--- config.mk ---
export PLATFORM = asap7
export DESIGN_NAME = fifo_rd_stream
export DESIGN_NICKNAME = d
export VERILOG_FILES = /design/src/rtl/fifo_rd_pkg.sv /design/src/rtl/fifo_rd_skid.sv /design/src/rtl/fifo_rd_stream.sv
export SDC_FILE = /design/constraint.sdc
export NUM_CORES = 1
export LEC_CHECK = 0
export BUFFER_PORTS_ARGS = -buffer_cell BUFx4_ASAP7_75t_R
export CAP_MARGIN = 30
export CORE_MARGIN = 1
export CORE_UTILIZATION = 30
export CORNER = BC
export CTS_CLUSTER_DIAMETER = 30
export DETAILED_ROUTE_END_ITERATION = 16
export SETUP_SLACK_MARGIN = 2.0
export SLEW_MARGIN = 20
export SYNTH_ARGS = -nofsm -noshare
export SYNTH_HDL_FRONTEND = slang
export SYNTH_SLANG_ARGS = --single-unit
--- constraint.sdc ---
# times in ps, capacitances in fF
create_clock -name rd_clk -period 305 [get_ports rd_clk]
set_clock_uncertainty 10 [all_clocks]
set_input_delay 45.75 -clock rd_clk [delete_from_list [all_inputs] [get_ports rd_clk]]
set_output_delay 45.75 -clock rd_clk [all_outputs]
set_load 1 [all_outputs]
--- src/rtl/fifo_rd_pkg.sv ---
// Shared sizing helpers for the async-FIFO read-side stream adapter.
// Statistics width is fixed here so the optional counters and their users agree.
package fifo_rd_pkg;

  localparam int STAT_W = 32;

  function automatic int ptr_w(input int depth);
    return (depth > 1) ? $clog2(depth) : 1;
  endfunction

  function automatic int occ_w(input int depth);
    return $clog2(depth + 1);
  endfunction

  function automatic int cnt_w(input int burst_len);
    return (burst_len > 0) ? $clog2(burst_len + 1) : 1;
  endfunction

endpackage

--- src/rtl/fifo_rd_skid.sv ---
// Circular prefetch buffer sitting between the FIFO read port and the stream output.
// Push/pop/flush with occupancy; the head entry is presented combinationally.
module fifo_rd_skid
  import fifo_rd_pkg::*;
#(
  parameter int DATA_WIDTH = 32,
  parameter int DEPTH      = 3
) (
  input  logic                      clk,
  input  logic                      rst,
  input  logic                      flush,
  input  logic                      push,
  input  logic [DATA_WIDTH-1:0]     push_data,
  input  logic                      pop,
  output logic [DATA_WIDTH-1:0]     head_data,
  output logic [occ_w(DEPTH)-1:0]   occ
);

  localparam int PW = ptr_w(DEPTH);
  localparam int OW = occ_w(DEPTH);
  localparam logic [PW-1:0] LAST_PTR = PW'(DEPTH - 1);
  localparam logic [OW-1:0] FULL_OCC = OW'(DEPTH);

  logic [DATA_WIDTH-1:0] mem [DEPTH];
  logic [PW-1:0]         rd_ptr;
  logic [PW-1:0]         wr_ptr;
  logic                  do_pop;

  // Pointers wrap at DEPTH, which need not be a power of two.
  function automatic logic [PW-1:0] next_ptr(input logic [PW-1:0] p);
    return (p == LAST_PTR) ? '0 : p + 1'b1;
  endfunction

  assign do_pop    = pop && (occ != '0);
  assign head_data = mem[rd_ptr];

  always_ff @(posedge clk) begin
    if (rst) begin
      rd_ptr <= '0;
      wr_ptr <= '0;
      occ    <= '0;
      for (int i = 0; i < DEPTH; i++) begin
        mem[i] <= '0;
      end
    end else if (flush) begin
      rd_ptr <= '0;
      wr_ptr <= '0;
      occ    <= '0;
    end else begin
      if (push) begin
        mem[wr_ptr] <= push_data;
        wr_ptr      <= next_ptr(wr_ptr);
      end
      if (do_pop) begin
        rd_ptr <= next_ptr(rd_ptr);
      end
      if (push && !do_pop) begin
        occ <= occ + 1'b1;
      end else if (!push && do_pop) begin
        occ <= occ - 1'b1;
      end
    end
  end

  a_no_overflow : assert property (@(posedge clk) disable iff (rst || flush)
    !(push && !do_pop && (occ == FULL_OCC)));

endmodule

--- src/rtl/fifo_rd_stream.sv ---
// Read-side adapter: FIFO read port -> valid/ready stream with burst framing (m_last).
// Optional saturating statistics counters are enabled with FIFO_RD_STREAM_STAT_EN.
module fifo_rd_stream
  import fifo_rd_pkg::*;
#(
  parameter int DATA_WIDTH = 32,
  parameter int BUF_DEPTH  = 3,
  parameter int BURST_LEN  = 16
) (
  input  logic                  rd_clk,
  input  logic                  rd_rst,
  input  logic                  flush,
  input  logic                  fifo_empty,
  input  logic [DATA_WIDTH-1:0] fifo_dout,
  output logic                  fifo_ren,
  output logic                  m_valid,
  input  logic                  m_ready,
  output logic [DATA_WIDTH-1:0] m_data,
  output logic                  m_last
`ifdef FIFO_RD_STREAM_STAT_EN
  ,
  output logic [STAT_W-1:0]     stat_words,
  output logic [STAT_W-1:0]     stat_stall
`endif
);

  localparam int OW = occ_w(BUF_DEPTH);
  localparam int CW = cnt_w(BURST_LEN);

  typedef logic [CW-1:0] burst_cnt_t;
  localparam burst_cnt_t CNT_LAST = burst_cnt_t'(BURST_LEN - 1);

  logic [OW-1:0] occ;
  logic          inflight;
  logic          accept;
  logic          push;
  logic          pop;
  burst_cnt_t    cnt;

  // Counting in-flight words against the buffer makes overflow impossible under backpressure.
  assign fifo_ren = !fifo_empty && !flush && !rd_rst &&
                    ((int'(occ) + int'(inflight)) < BUF_DEPTH);

  assign m_valid = (occ != '0);
  assign m_last  = m_valid && (cnt == CNT_LAST);
  assign accept  = m_valid && m_ready;
  assign pop     = accept && !flush;
  assign push    = inflight && !flush;

  fifo_rd_skid #(
    .DATA_WIDTH (DATA_WIDTH),
    .DEPTH      (BUF_DEPTH)
  ) u_skid (
    .clk       (rd_clk),
    .rst       (rd_rst),
    .flush     (flush),
    .push      (push),
    .push_data (fifo_dout),
    .pop       (pop),
    .head_data (m_data),
    .occ       (occ)
  );

  always_ff @(posedge rd_clk) begin
    if (rd_rst || flush) begin
      inflight <= 1'b0;
    end else begin
      inflight <= fifo_ren && !fifo_empty;
    end
  end

  always_ff @(posedge rd_clk) begin
    if (rd_rst || flush) begin
      cnt <= '0;
    end else if (pop) begin
      cnt <= (cnt == CNT_LAST) ? '0 : cnt + 1'b1;
    end
  end

`ifdef FIFO_RD_STREAM_STAT_EN
  localparam logic [STAT_W-1:0] STAT_MAX = '1;

  always_ff @(posedge rd_clk) begin
    if (rd_rst || flush) begin
      stat_words <= '0;
      stat_stall <= '0;
    end else begin
      if (accept && (stat_words != STAT_MAX)) begin
        stat_words <= stat_words + 1'b1;
      end
      if (m_valid && !m_ready && (stat_stall != STAT_MAX)) begin
        stat_stall <= stat_stall + 1'b1;
      end
    end
  end
`endif

endmodule

==> impl_results.md, run 1 <==
* Status: finished, final reports clean
* Worst relative slew slack at 50.6%
* Worst setup SP type: register
* Sw Pwr at 336 uW
* Core Box Area at 301 um^2
* Minimum clock period at 297 ps
* Root Buffer: BUFx4
* H-tree Lvls at 4
* Syn_nets at 746
* Final net count at 834
* Slew @ Worst Pin at 158 ps
* Logic pwr share at 5.6%
* Share of cells above drive strength 1 at 34.0%
* Hold slack at 7.10 ps
* Async SR Flop Fraction at 0%
* Post-synthesis cell type count at 25
* Synth cell count leaders: 142 x DFFHQNx1, 105 x INVx1, 68 x AO21x1
* Reg power frac at 44.2%
* First-pass GRT wire length at 2.89 mm
* Max-cap violations at 0
* Vias in the first global route at 5861
* Leak Pwr at 0.0745 uW
* Tcrit/Tclk final at 97.4%
* Synth warnings at 1
* Power per cell area at 15000 nW/um^2
* Area Overhead vs Synth at 18.8%
* Post-route ant nets at 0
* DRT iter0 DRCs at 121
* Critical path arrival at 241 ps
* CP Capture Type: output port
* Synth Area per Inst at 0.129 um^2
* DRC at 0
* VDD IR max at 0.00483 V
* Std-Cell Rows at 64
* Sum Neg Setup Slack at 0 ps
* Switch share at 20.5%
* Vias per inst at 6.88
* Largest net degree at the start of global routing at 57
* Mapped cell area at 91.7 um^2
* CTS Buf Count at 17
* Global-route usage over all layers at 5.93%
* Worst Path Max Fanout at 40
* Top post-synthesis cells by area: DFFHQNx1 45%, AO32x1 8.1%, OA21x2 7.5%, AO21x1 6.5%, NAND2x1 6.3%
* Post-synthesis sequential area ratio at 45.1%
* WL final at 1.83 mm
* Worst hold path stage count at 3
* RSZ-0062 raised after global routing: false
* Fin. max-slew vios at 0
* DP Wirelength at 1.16 mm
* Clock tree buffer depth at 2
* Top-count cell post-synth: DFFHQNx1
* CP Class: register to output port
* Post-synth top area cell: DFFHQNx1
* Post-synth top area share at 45.1%
* Die height at 19.5 um
* M3 Wirelength at 857 um
* Worst-path clk slew at 12 ps
* Die area at 380 um^2
* Worst min-delay path class: input port to register
* Internal power at 1300 uW
* Final Power at 1630 uW
* TritonCTS clock tree: built
* DIE WIDTH at 19.5 um
* Crit path required time at 249 ps
* FF+latch count, synth at 142
* Worst-skew pair later-pin latency at 63 ps
* Via count at 6443
* Gpl congestion at 0.507
* Fin. Hold Viols at 0
* Ant diodes at 0
* Mapped Cells at 709
* I/O Pins at 72
* Starting Density at 30.4%
* FMAX at 3370 MHz
* Main synth FF type: DFFHQNx1
* Grt ovf at 0
* Routed M2 length at 792 um
* WL per Instance at 1.95 um
* Port Buffers at 71
* Finish-stage setup viols at 0
* First-pass DRT Iterations at 2
* M4 wire length at 122 um
* R2R depth at 6
* # clock sinks at 142
* Clk pwr share at 50.2%
[critical path: stages (launching register included)]
cell and delay [ps]:
DFFHQNx3 58, BUFx3 19, BUFx10 22, OA211x2 33
AO21x1 16, BUFx4 18
[through the flow]
step                instances  setup WS, ps  cell area, um^2  utilization [%]
finish                    936          7.95              109             36.1
global placement          866          69.0             99.6             33.0
global route              936          1.87              109             36.1
floorplan                 709           112             91.7                -
detailed placement        866          65.9             99.6             33.0
CTS                       931          4.16              108             35.9
[final timing paths]
kind	end	slack [ps]	start
setup / recovery	m_data[16]	8	register
hold / removal	u_skid.mem[2][1]$_SDFFCE_PN0P_	7	fifo_dout[1]
hold reg to reg	u_skid.mem[0][16]$_SDFFCE_PN0P_	33	u_skid.mem[0][16]$_SDFFCE_PN0P_
setup reg to reg	u_skid.mem[2][18]$_SDFFCE_PN0P_	55	u_skid.wr_ptr[0]$_SDFFE_PP0P_
[layout make-up]
| cell class | count | area, um^2 |
|---|---|---|
| clock buffer | 26 | 5.69 |
| clock inverter | 4 | 0.365 |
| fill | 1433 | 192 |
| inverter | 107 | 4.74 |
| multi-input combinational | 399 | 40.2 |
| sequential | 142 | 41.4 |
| tap | 128 | 3.73 |
| timing repair buffer | 130 | 12.8 |
[state kept, by name, summed over array words and instances, names as in the netlist, named ones only]
register       count
u_skid.occ         2
inflight           1
u_skid.rd_ptr      2
u_skid.mem       128
u_skid.wr_ptr      2
cnt                5
[metal layers]
| metal | part of all wire, % | up-vias | global-route usage [%] |
|---|---|---|---|
| M4 | 6.7 | 58 | 1.81 |
| M1 | - | 2603 | - |
| M3 | 47 | 282 | 11.5 |
| M2 | 43 | 3500 | 14.0 |
| M6 | 0 | 0 | 0 |
| M5 | 2.8 | 0 | 1.60 |
| M7 | 0 | - | 0 |
[power by group through the flow]
stage                     combinational [uW]  sequential, uW  clock [uW]
after detailed placement                82.5             743           0
after global placement                  82.3             743           0
after floorplan                         47.0             742           0
after global routing                    96.9             721         851
final                                   92.0             722         820
after CTS                               92.6             722         831
[layout by cell type (no fill, tap or decap), types with 2 or more instances in the layout]
master    Yosys  layout
AO32x1       64      64
BUFx4f        3       3
BUFx10        0      17
BUFx3         6      17
AND4x1        3       3
BUFx6f        3       3
XNOR2x2       3       3
OR5x2         0       2
DFFHQNx1    142     141
OA211x2      33      33
AO21x1       68      68
AND2x2        5       5
NAND2x1      66      66
BUFx24        0       4
INVx3         1       3
INVx1       105     104
NOR2x1       39      39
INVx2         1       2
OA21x2       67      67
BUFx4         0      72
OR4x1         2       2
BUFx2        46      36
OAI21x1      33      33
AND3x1       10      10
BUFx12        0       3
[cells by family (layout without fill, tap and decap cells)]
kind of cell	Yosys count	count (layout)	share of synthesized area [%]
DFF	142	142	45.1
and+or+nand+nor	130	130	12.6
AOI/OAI and AO/OA	265	265	30.5
xor gates and xnor gates	4	4	0.699
buffers and inverters	168	267	11.1
[timing repair]
action / CTS / global route
hold endpoints to repair: 130 / 0
hold buffers: 35 / 0
setup endpoints to repair: 12 / 16
pin swaps: 0 / 9
setup buffers: 0 / 4
gates cloned: 0 / 1
resized for setup: 1 / 2
(Power assumes the default switching activity.)
==> run 2: changes to the inputs <==
--- a/config.mk
+++ b/config.mk
@@ -12,7 +12,7 @@
 export CORNER = BC
 export CTS_CLUSTER_DIAMETER = 30
 export DETAILED_ROUTE_END_ITERATION = 16
-export SETUP_SLACK_MARGIN = 2.0
+export SETUP_SLACK_MARGIN = 30.0
 export SLEW_MARGIN = 20
 export SYNTH_ARGS = -nofsm -noshare
 export SYNTH_HDL_FRONTEND = slang
==> impl_results.md, run 2 (synthesis results as in run 1) <==
* Status: finished, final reports clean
* Worst min-delay path class: input port to register
* Util after Layout at 37.3% (+1.2 points)
* Largest register FFs at 128 (unchanged)
* Internal power at 1300 uW (about the same)
* Via count at 6636 (+3.0%)
* Final net count at 846 (+1.4%)
* Largest net degree at the start of global routing at 43 (-25%)
* Worst-path clk slew at 12 ps (about the same)
* DRC at 0 (unchanged)
* I/O Pins at 72 (unchanged)
* Layout filler cell count at 1430 (-0.21%)
* RSZ-0062 raised after global routing: true
* Leading cell type in the layout, fill and taps excluded: DFFHQNx1
* Post-route ant nets at 0 (unchanged)
* Port Buffers at 71 (unchanged)
* Reg power frac at 44.1% (about the same)
* Ant diodes at 0 (unchanged)
* Leak Pwr at 0.0819 uW (+9.9%)
* # clock sinks at 142 (unchanged)
* Grt ovf at 0 (unchanged)
* Top reg by flops: u_skid.mem
* DRT iter0 DRCs at 110 (-9.1%)
* Die height at 19.5 um (unchanged)
* Fin. Hold Viols at 0 (unchanged)
* Critical path arrival at 227 ps (-14 ps)
* Share of cells above drive strength 1 at 35.9% (+1.8 points)
* Fin. max-slew vios at 0 (unchanged)
* WL final at 1.96 mm (+7.5%)
* Power per cell area at 14500 nW/um^2 (-3.1%)
* FMAX at 3540 MHz (+5.1%)
* Slew @ Worst Pin at 136 ps (-21.9 ps)
* Switch share at 20.6% (+0.033 points)
* Root Buffer: BUFx4
* Worst relative slew slack at 57.4% (+6.8 points)
* Starting Density at 30.4% (unchanged)
* Crit path required time at 249 ps (about the same)
* Core Box Area at 301 um^2 (unchanged)
* Global-route usage over all layers at 6.32% (+0.39 points)
* WL per Instance at 2.07 um (+6.1%)
* First-pass GRT wire length at 3.06 mm (+5.6%)
* DP Wirelength at 1.16 mm (unchanged)
* Die area at 380 um^2 (unchanged)
* CP Capture Type: output port
* Vias in the first global route at 6040 (+3.1%)
* Sw Pwr at 336 uW (+0.27%)
* Finish-stage setup viols at 0 (unchanged)
* Tcrit/Tclk final at 92.7% (-4.7 points)
* Top Registers: u_skid.mem x128, cnt x5
* Placed instance area at 99.6 um^2 (unchanged)
* Worst-skew pair later-pin latency at 63 ps (about the same)
* Max-cap violations at 0 (unchanged)
* Minimum clock period at 283 ps (-14.4 ps)
* Clk pwr share at 50.2% (about the same)
* Fin area at 113 um^2 (+3.3%)
* Worst setup SP type: register
* Gpl congestion at 0.507 (unchanged)
* Area Overhead vs Synth at 22.7%
* Sum Neg Setup Slack at 0 ps (unchanged)
* DIE WIDTH at 19.5 um (unchanged)
* Worst Path Max Fanout at 14 (-65%)
* Commonest non-fill, non-tap cells in the layout: 141 x DFFHQNx1, 104 x INVx1, 68 x AO21x1
* First-pass DRT Iterations at 4 (+2)
* VDD IR max at 0.00483 V (about the same)
* Final Power at 1640 uW (+0.11%)
* TritonCTS clock tree: built
* Logic pwr share at 5.7% (about the same)
* Clock tree buffer depth at 2 (unchanged)
* Std-Cell Rows at 64 (unchanged)
* H-tree Lvls at 4 (unchanged)
* CP Class: register to output port
* CTS Buf Count at 17 (unchanged)
* Vias per inst at 7.00 (+1.7%)
run 2: timing repair:
item,CTS,global route
endpoints found under the hold margin,130,0
setup buffers,5,3
cloned,7,2
gates resized for setup,31,11
setup endpoints to repair,32,32
hold buffers,35,0
pin swaps,0,0
run 2: path summary, 6_finish.rpt:
kind / from / end / slack, ps / depth (start not counted)
worst max-delay path: register / m_data[20] / 22 / 6
worst min-delay path: fifo_dout[1] / u_skid.mem[2][1]$_SDFFCE_PN0P_ / 7 / 3
worst max register to register: u_skid.wr_ptr[0]$_SDFFE_PP0P_ / u_skid.mem[2][19]$_SDFFCE_PN0P_ / 63 / 6
worst min register to register: u_skid.mem[0][16]$_SDFFCE_PN0P_ / u_skid.mem[0][16]$_SDFFCE_PN0P_ / 33 / 2
run 2: per-stage QoR:
stage	instances	setup WS [ps]	hold WS (ps)
floorplan	709	112	32.2
global placement	866	69.0	32.8
detailed placement	866	65.9	33.1
CTS	943	18.9	3.36
global route	948	13.7	3.37
finish	948	22.4	7.07
run 2: layer usage:
layer	global-route usage [%]	up-vias	routed length (um)
M1	-	2627	-
M2	15.1	3637	858
M3	12.3	317	911
M4	1.77	55	138
M5	1.64	0	53
M6	0	0	0
M7	0	-	0
run 2: power by group through the flow:
stage / combinational [uW] / clock, uW / sequential [uW]
floorplan: 47.0 / 0 / 742
global placement: 82.3 / 0 / 743
detailed placement: 82.5 / 0 / 743
CTS: 94.2 / 831 / 722
global route: 98.4 / 851 / 721
finish: 93.6 / 820 / 722
run 2: critical path: stages (launching register included):
cell	delay, ps
DFFHQNx3	53
BUFx12f	19
BUFx12f	15
NAND2x1	7
OA211x2	25
AO21x1	18
BUFx4	20
run 2: final cells by class:
type	count	area [um^2]	area share, %
Timing Repair Buffer	142	16.0	14.2
Multi-Input combinational cell	399	40.6	36.1
Clock inverter	4	0.365	0.324
Inverter	107	4.75	4.22
Tap cell	128	3.73	3.32
Sequential cell	142	41.4	36.8
Clock buffer	26	5.69	5.05
==> run 3: changes to the inputs <==
--- a/config.mk
+++ b/config.mk
@@ -7,7 +7,7 @@
 export LEC_CHECK = 0
 export BUFFER_PORTS_ARGS = -buffer_cell BUFx4_ASAP7_75t_R
 export CAP_MARGIN = 30
-export CORE_MARGIN = 1
+export CORE_MARGIN = 0.5
 export CORE_UTILIZATION = 30
 export CORNER = BC
 export CTS_CLUSTER_DIAMETER = 30
@@ -16,4 +16,6 @@
 export SLEW_MARGIN = 20
 export SYNTH_ARGS = -nofsm -noshare
 export SYNTH_HDL_FRONTEND = slang
+export SYNTH_HIERARCHICAL = 1
+export SYNTH_MINIMUM_KEEP_SIZE = 0
 export SYNTH_SLANG_ARGS = --single-unit
==> impl_results.md, run 3 <==
* CP Capture Type: output port
* Core Box Area at 348 um^2 (+15%)
* FF+latch count, synth at 142 (unchanged)
* Syn_nets at 872 (+17%)
* Critical path arrival at 226 ps (about the same)
* Slew @ Worst Pin at 228 ps (+91.9 ps)
* Fin area at 124 um^2 (+11%)
* Top reg by flops: u_skid/mem
* CTS Buf Count at 17 (unchanged)
* Mapped cell area at 106 um^2 (+15%)
* Worst Path Max Fanout at 8 (-6)
* Async SR Flop Fraction at 0% (unchanged)
* Global-route usage over all layers at 7.39% (+1.1 points)
* Vias in the first global route at 7088 (+17%)
* H-tree Lvls at 4 (unchanged)
* # clock sinks at 142 (unchanged)
* Post-synth top area share at 39.2% (-5.9 points)
* Clock tree buffer depth at 2 (unchanged)
* Top Registers: u_skid/mem x128, cnt x5
* DIE WIDTH at 19.8 um (+1.4%)
* Layout filler cell count at 1675 (+17%)
* Vias per inst at 7.54 (+7.7%)
* Ant diodes at 0 (unchanged)
* Max-cap violations at 0 (unchanged)
* Via count at 8014 (+21%)
* Root Buffer: BUFx4
* Worst-skew pair later-pin latency at 62 ps (about the same)
* Share of cells above drive strength 1 at 36.9% (+1.0 points)
* Finish-stage setup viols at 0 (unchanged)
* Fin. Hold Viols at 0 (unchanged)
* WL final at 2.48 mm (+27%)
* DRT iter0 DRCs at 241 (+120%)
* CP Class: register to output port
* Post-synthesis sequential area ratio at 39.2% (-5.9 points)
* Synth cell count leaders: 142 x DFFHQNx1, 100 x NOR2x1, 84 x AO21x1
* Std-Cell Rows at 69 (+7.8%)
* TritonCTS clock tree: built
* Power per cell area at 13100 nW/um^2 (-10%)
* Reg area at 41.4 um^2 (unchanged)
* Placed instance area at 112 um^2 (+13%)
* Top post-synthesis cells by area: DFFHQNx1 39%, NOR2x1 8.3%, AO21x1 7.0%, OA21x2 6.5%, AO21x2 4.4%
* Worst relative slew slack at 28.7% (-29 points)
* First-pass DRT Iterations at 4 (unchanged)
* Post-synth top area cell: DFFHQNx1
* Port Buffers at 71 (unchanged)
* Commonest non-fill, non-tap cells in the layout: 141 x DFFHQNx1, 100 x NOR2x1, 84 x AO21x1
* Post-route ant nets at 0 (unchanged)
* Worst min-delay path class: input port to register
* Multi-input gate area at 53.6 um^2 (+32%)
* FMAX at 3560 MHz (+0.48%)
* Gpl congestion at 0.530 (+4.4%)
* DRC at 0 (unchanged)
* Grt ovf at 0 (unchanged)
* I/O Pins at 72 (unchanged)
* Area Overhead vs Synth at 17.9%
* Die height at 19.8 um (+1.4%)
* Tcrit/Tclk final at 92.2% (-0.44 points)
* Starting Density at 30.3% (-0.11 points)
* Crit path required time at 249 ps (about the same)
* Top-count cell post-synth: DFFHQNx1
* Worst-path clk slew at 11 ps (about the same)
* Final net count at 950 (+12%)
* RSZ-0062 raised after global routing: true
* Fin. max-slew vios at 0 (unchanged)
* Largest net degree at the start of global routing at 76 (+77%)
* Leak Pwr at 0.0907 uW (+11%)
* Die area at 390 um^2 (+2.8%)
* Largest register FFs at 128 (unchanged)
* Mapped Cells at 835 (+18%)
* Leading cell type in the layout, fill and taps excluded: DFFHQNx1
* Minimum clock period at 281 ps (-1.34 ps)
* First-pass GRT wire length at 3.64 mm (+19%)
* WL per Instance at 2.34 um (+13%)
* Post-synthesis cell type count at 33 (+32%)
* Synth Area per Inst at 0.126 um^2 (-2.3%)
* VDD IR max at 0.00475 V (-1.7%)
* Worst setup SP type: register
* Status: finished, final reports clean
* Main synth FF type: DFFHQNx1
* Sum Neg Setup Slack at 0 ps (unchanged)
* Synth warnings at 33 (+32)
* DP Wirelength at 1.44 mm (+24%)
[run 3: worst max-delay path, cell delays in order (launching register included)]
cell and delay, ps:
DFFHQNx3 57, BUFx12f 19, BUFx12f 15, NAND2x1 7
OA211x2 27, AO21x1 17, BUFx4f 13
[run 3: final cells by class]
type | count | share of cell area (%)
timing repair buffer | 145 | 12.6
multi-input combinational | 528 | 43.1
sequential | 142 | 33.3
clock inverter | 4 | 0.281
inverter | 79 | 2.84
tap | 138 | 3.23
clock buffer | 27 | 4.63
[run 3: per-stage QoR]
stage | setup WS (ps) | utilization (%) | instances | total power (uW) | hold WS (ps)
4_1_cts | 24.2 | 35.0 | 1052 | 1630 | 2.80
5_1_grt | 17.0 | 35.7 | 1063 | 1660 | 2.26
3_5_place_dp | 45.8 | 32.3 | 983 | 807 | 35.8
3_3_place_gp | 47.6 | 32.3 | 983 | 807 | 35.8
2_1_floorplan | 100 | - | 835 | 775 | 34.2
6_report | 23.7 | 35.7 | 1063 | 1630 | 5.38
[run 3: cells by family (layout without fill, tap and decap cells)]
logic type             Yosys count  in the layout  synth area share [%]
flip-flops                     142            142                  39.2
AND/OR/NAND/NOR                256            256                  23.4
XOR/XNOR                         3              3                 0.456
AO/OA/AOI/OAI                  269            269                  26.7
buffers and inverters          165            255                  10.2
[run 3: power breakdown]
group,internal [uW],switching [uW]
sequential,707,2.09
combinational,35.5,49.8
clock,538,294
[run 3: per-layer routing]
metal | vias up | wire length, um | track usage [%]
M7 | - | 0 | 0
M6 | 0 | 0 | 0
M5 | 0 | 45 | 1.57
M4 | 67 | 186 | 1.68
M3 | 449 | 1230 | 15.0
M2 | 4404 | 1020 | 17.7
M1 | 3094 | - | -
[run 3: final timing paths]
check / cells after the start / startpoint / endpoint / slack [ps]
min reg2reg: 2 / u_skid/mem[3][30]$_DFFE_PP_ / u_skid/mem[3][30]$_DFFE_PP_ / 36
max: 6 / register / m_data[14] / 24
min: 4 / fifo_empty / inflight$_SDFF_PP0_ / 5
max reg2reg: 4 / inflight$_SDFF_PP0_ / u_skid/mem[1][30]$_SDFFCE_PN0P_ / 75
[run 3: what timing repair did]
| item | 4_1_cts | 5_1_grt |
|---|---|---|
| endpoints found under the hold margin | 33 | 0 |
| gates cloned | 0 | 11 |
| setup buffers | 5 | 0 |
| setup endpoints to repair | 29 | 32 |
| resized for setup | 5 | 51 |
| hold buffers | 33 | 0 |
| pin swaps | 0 | 5 |
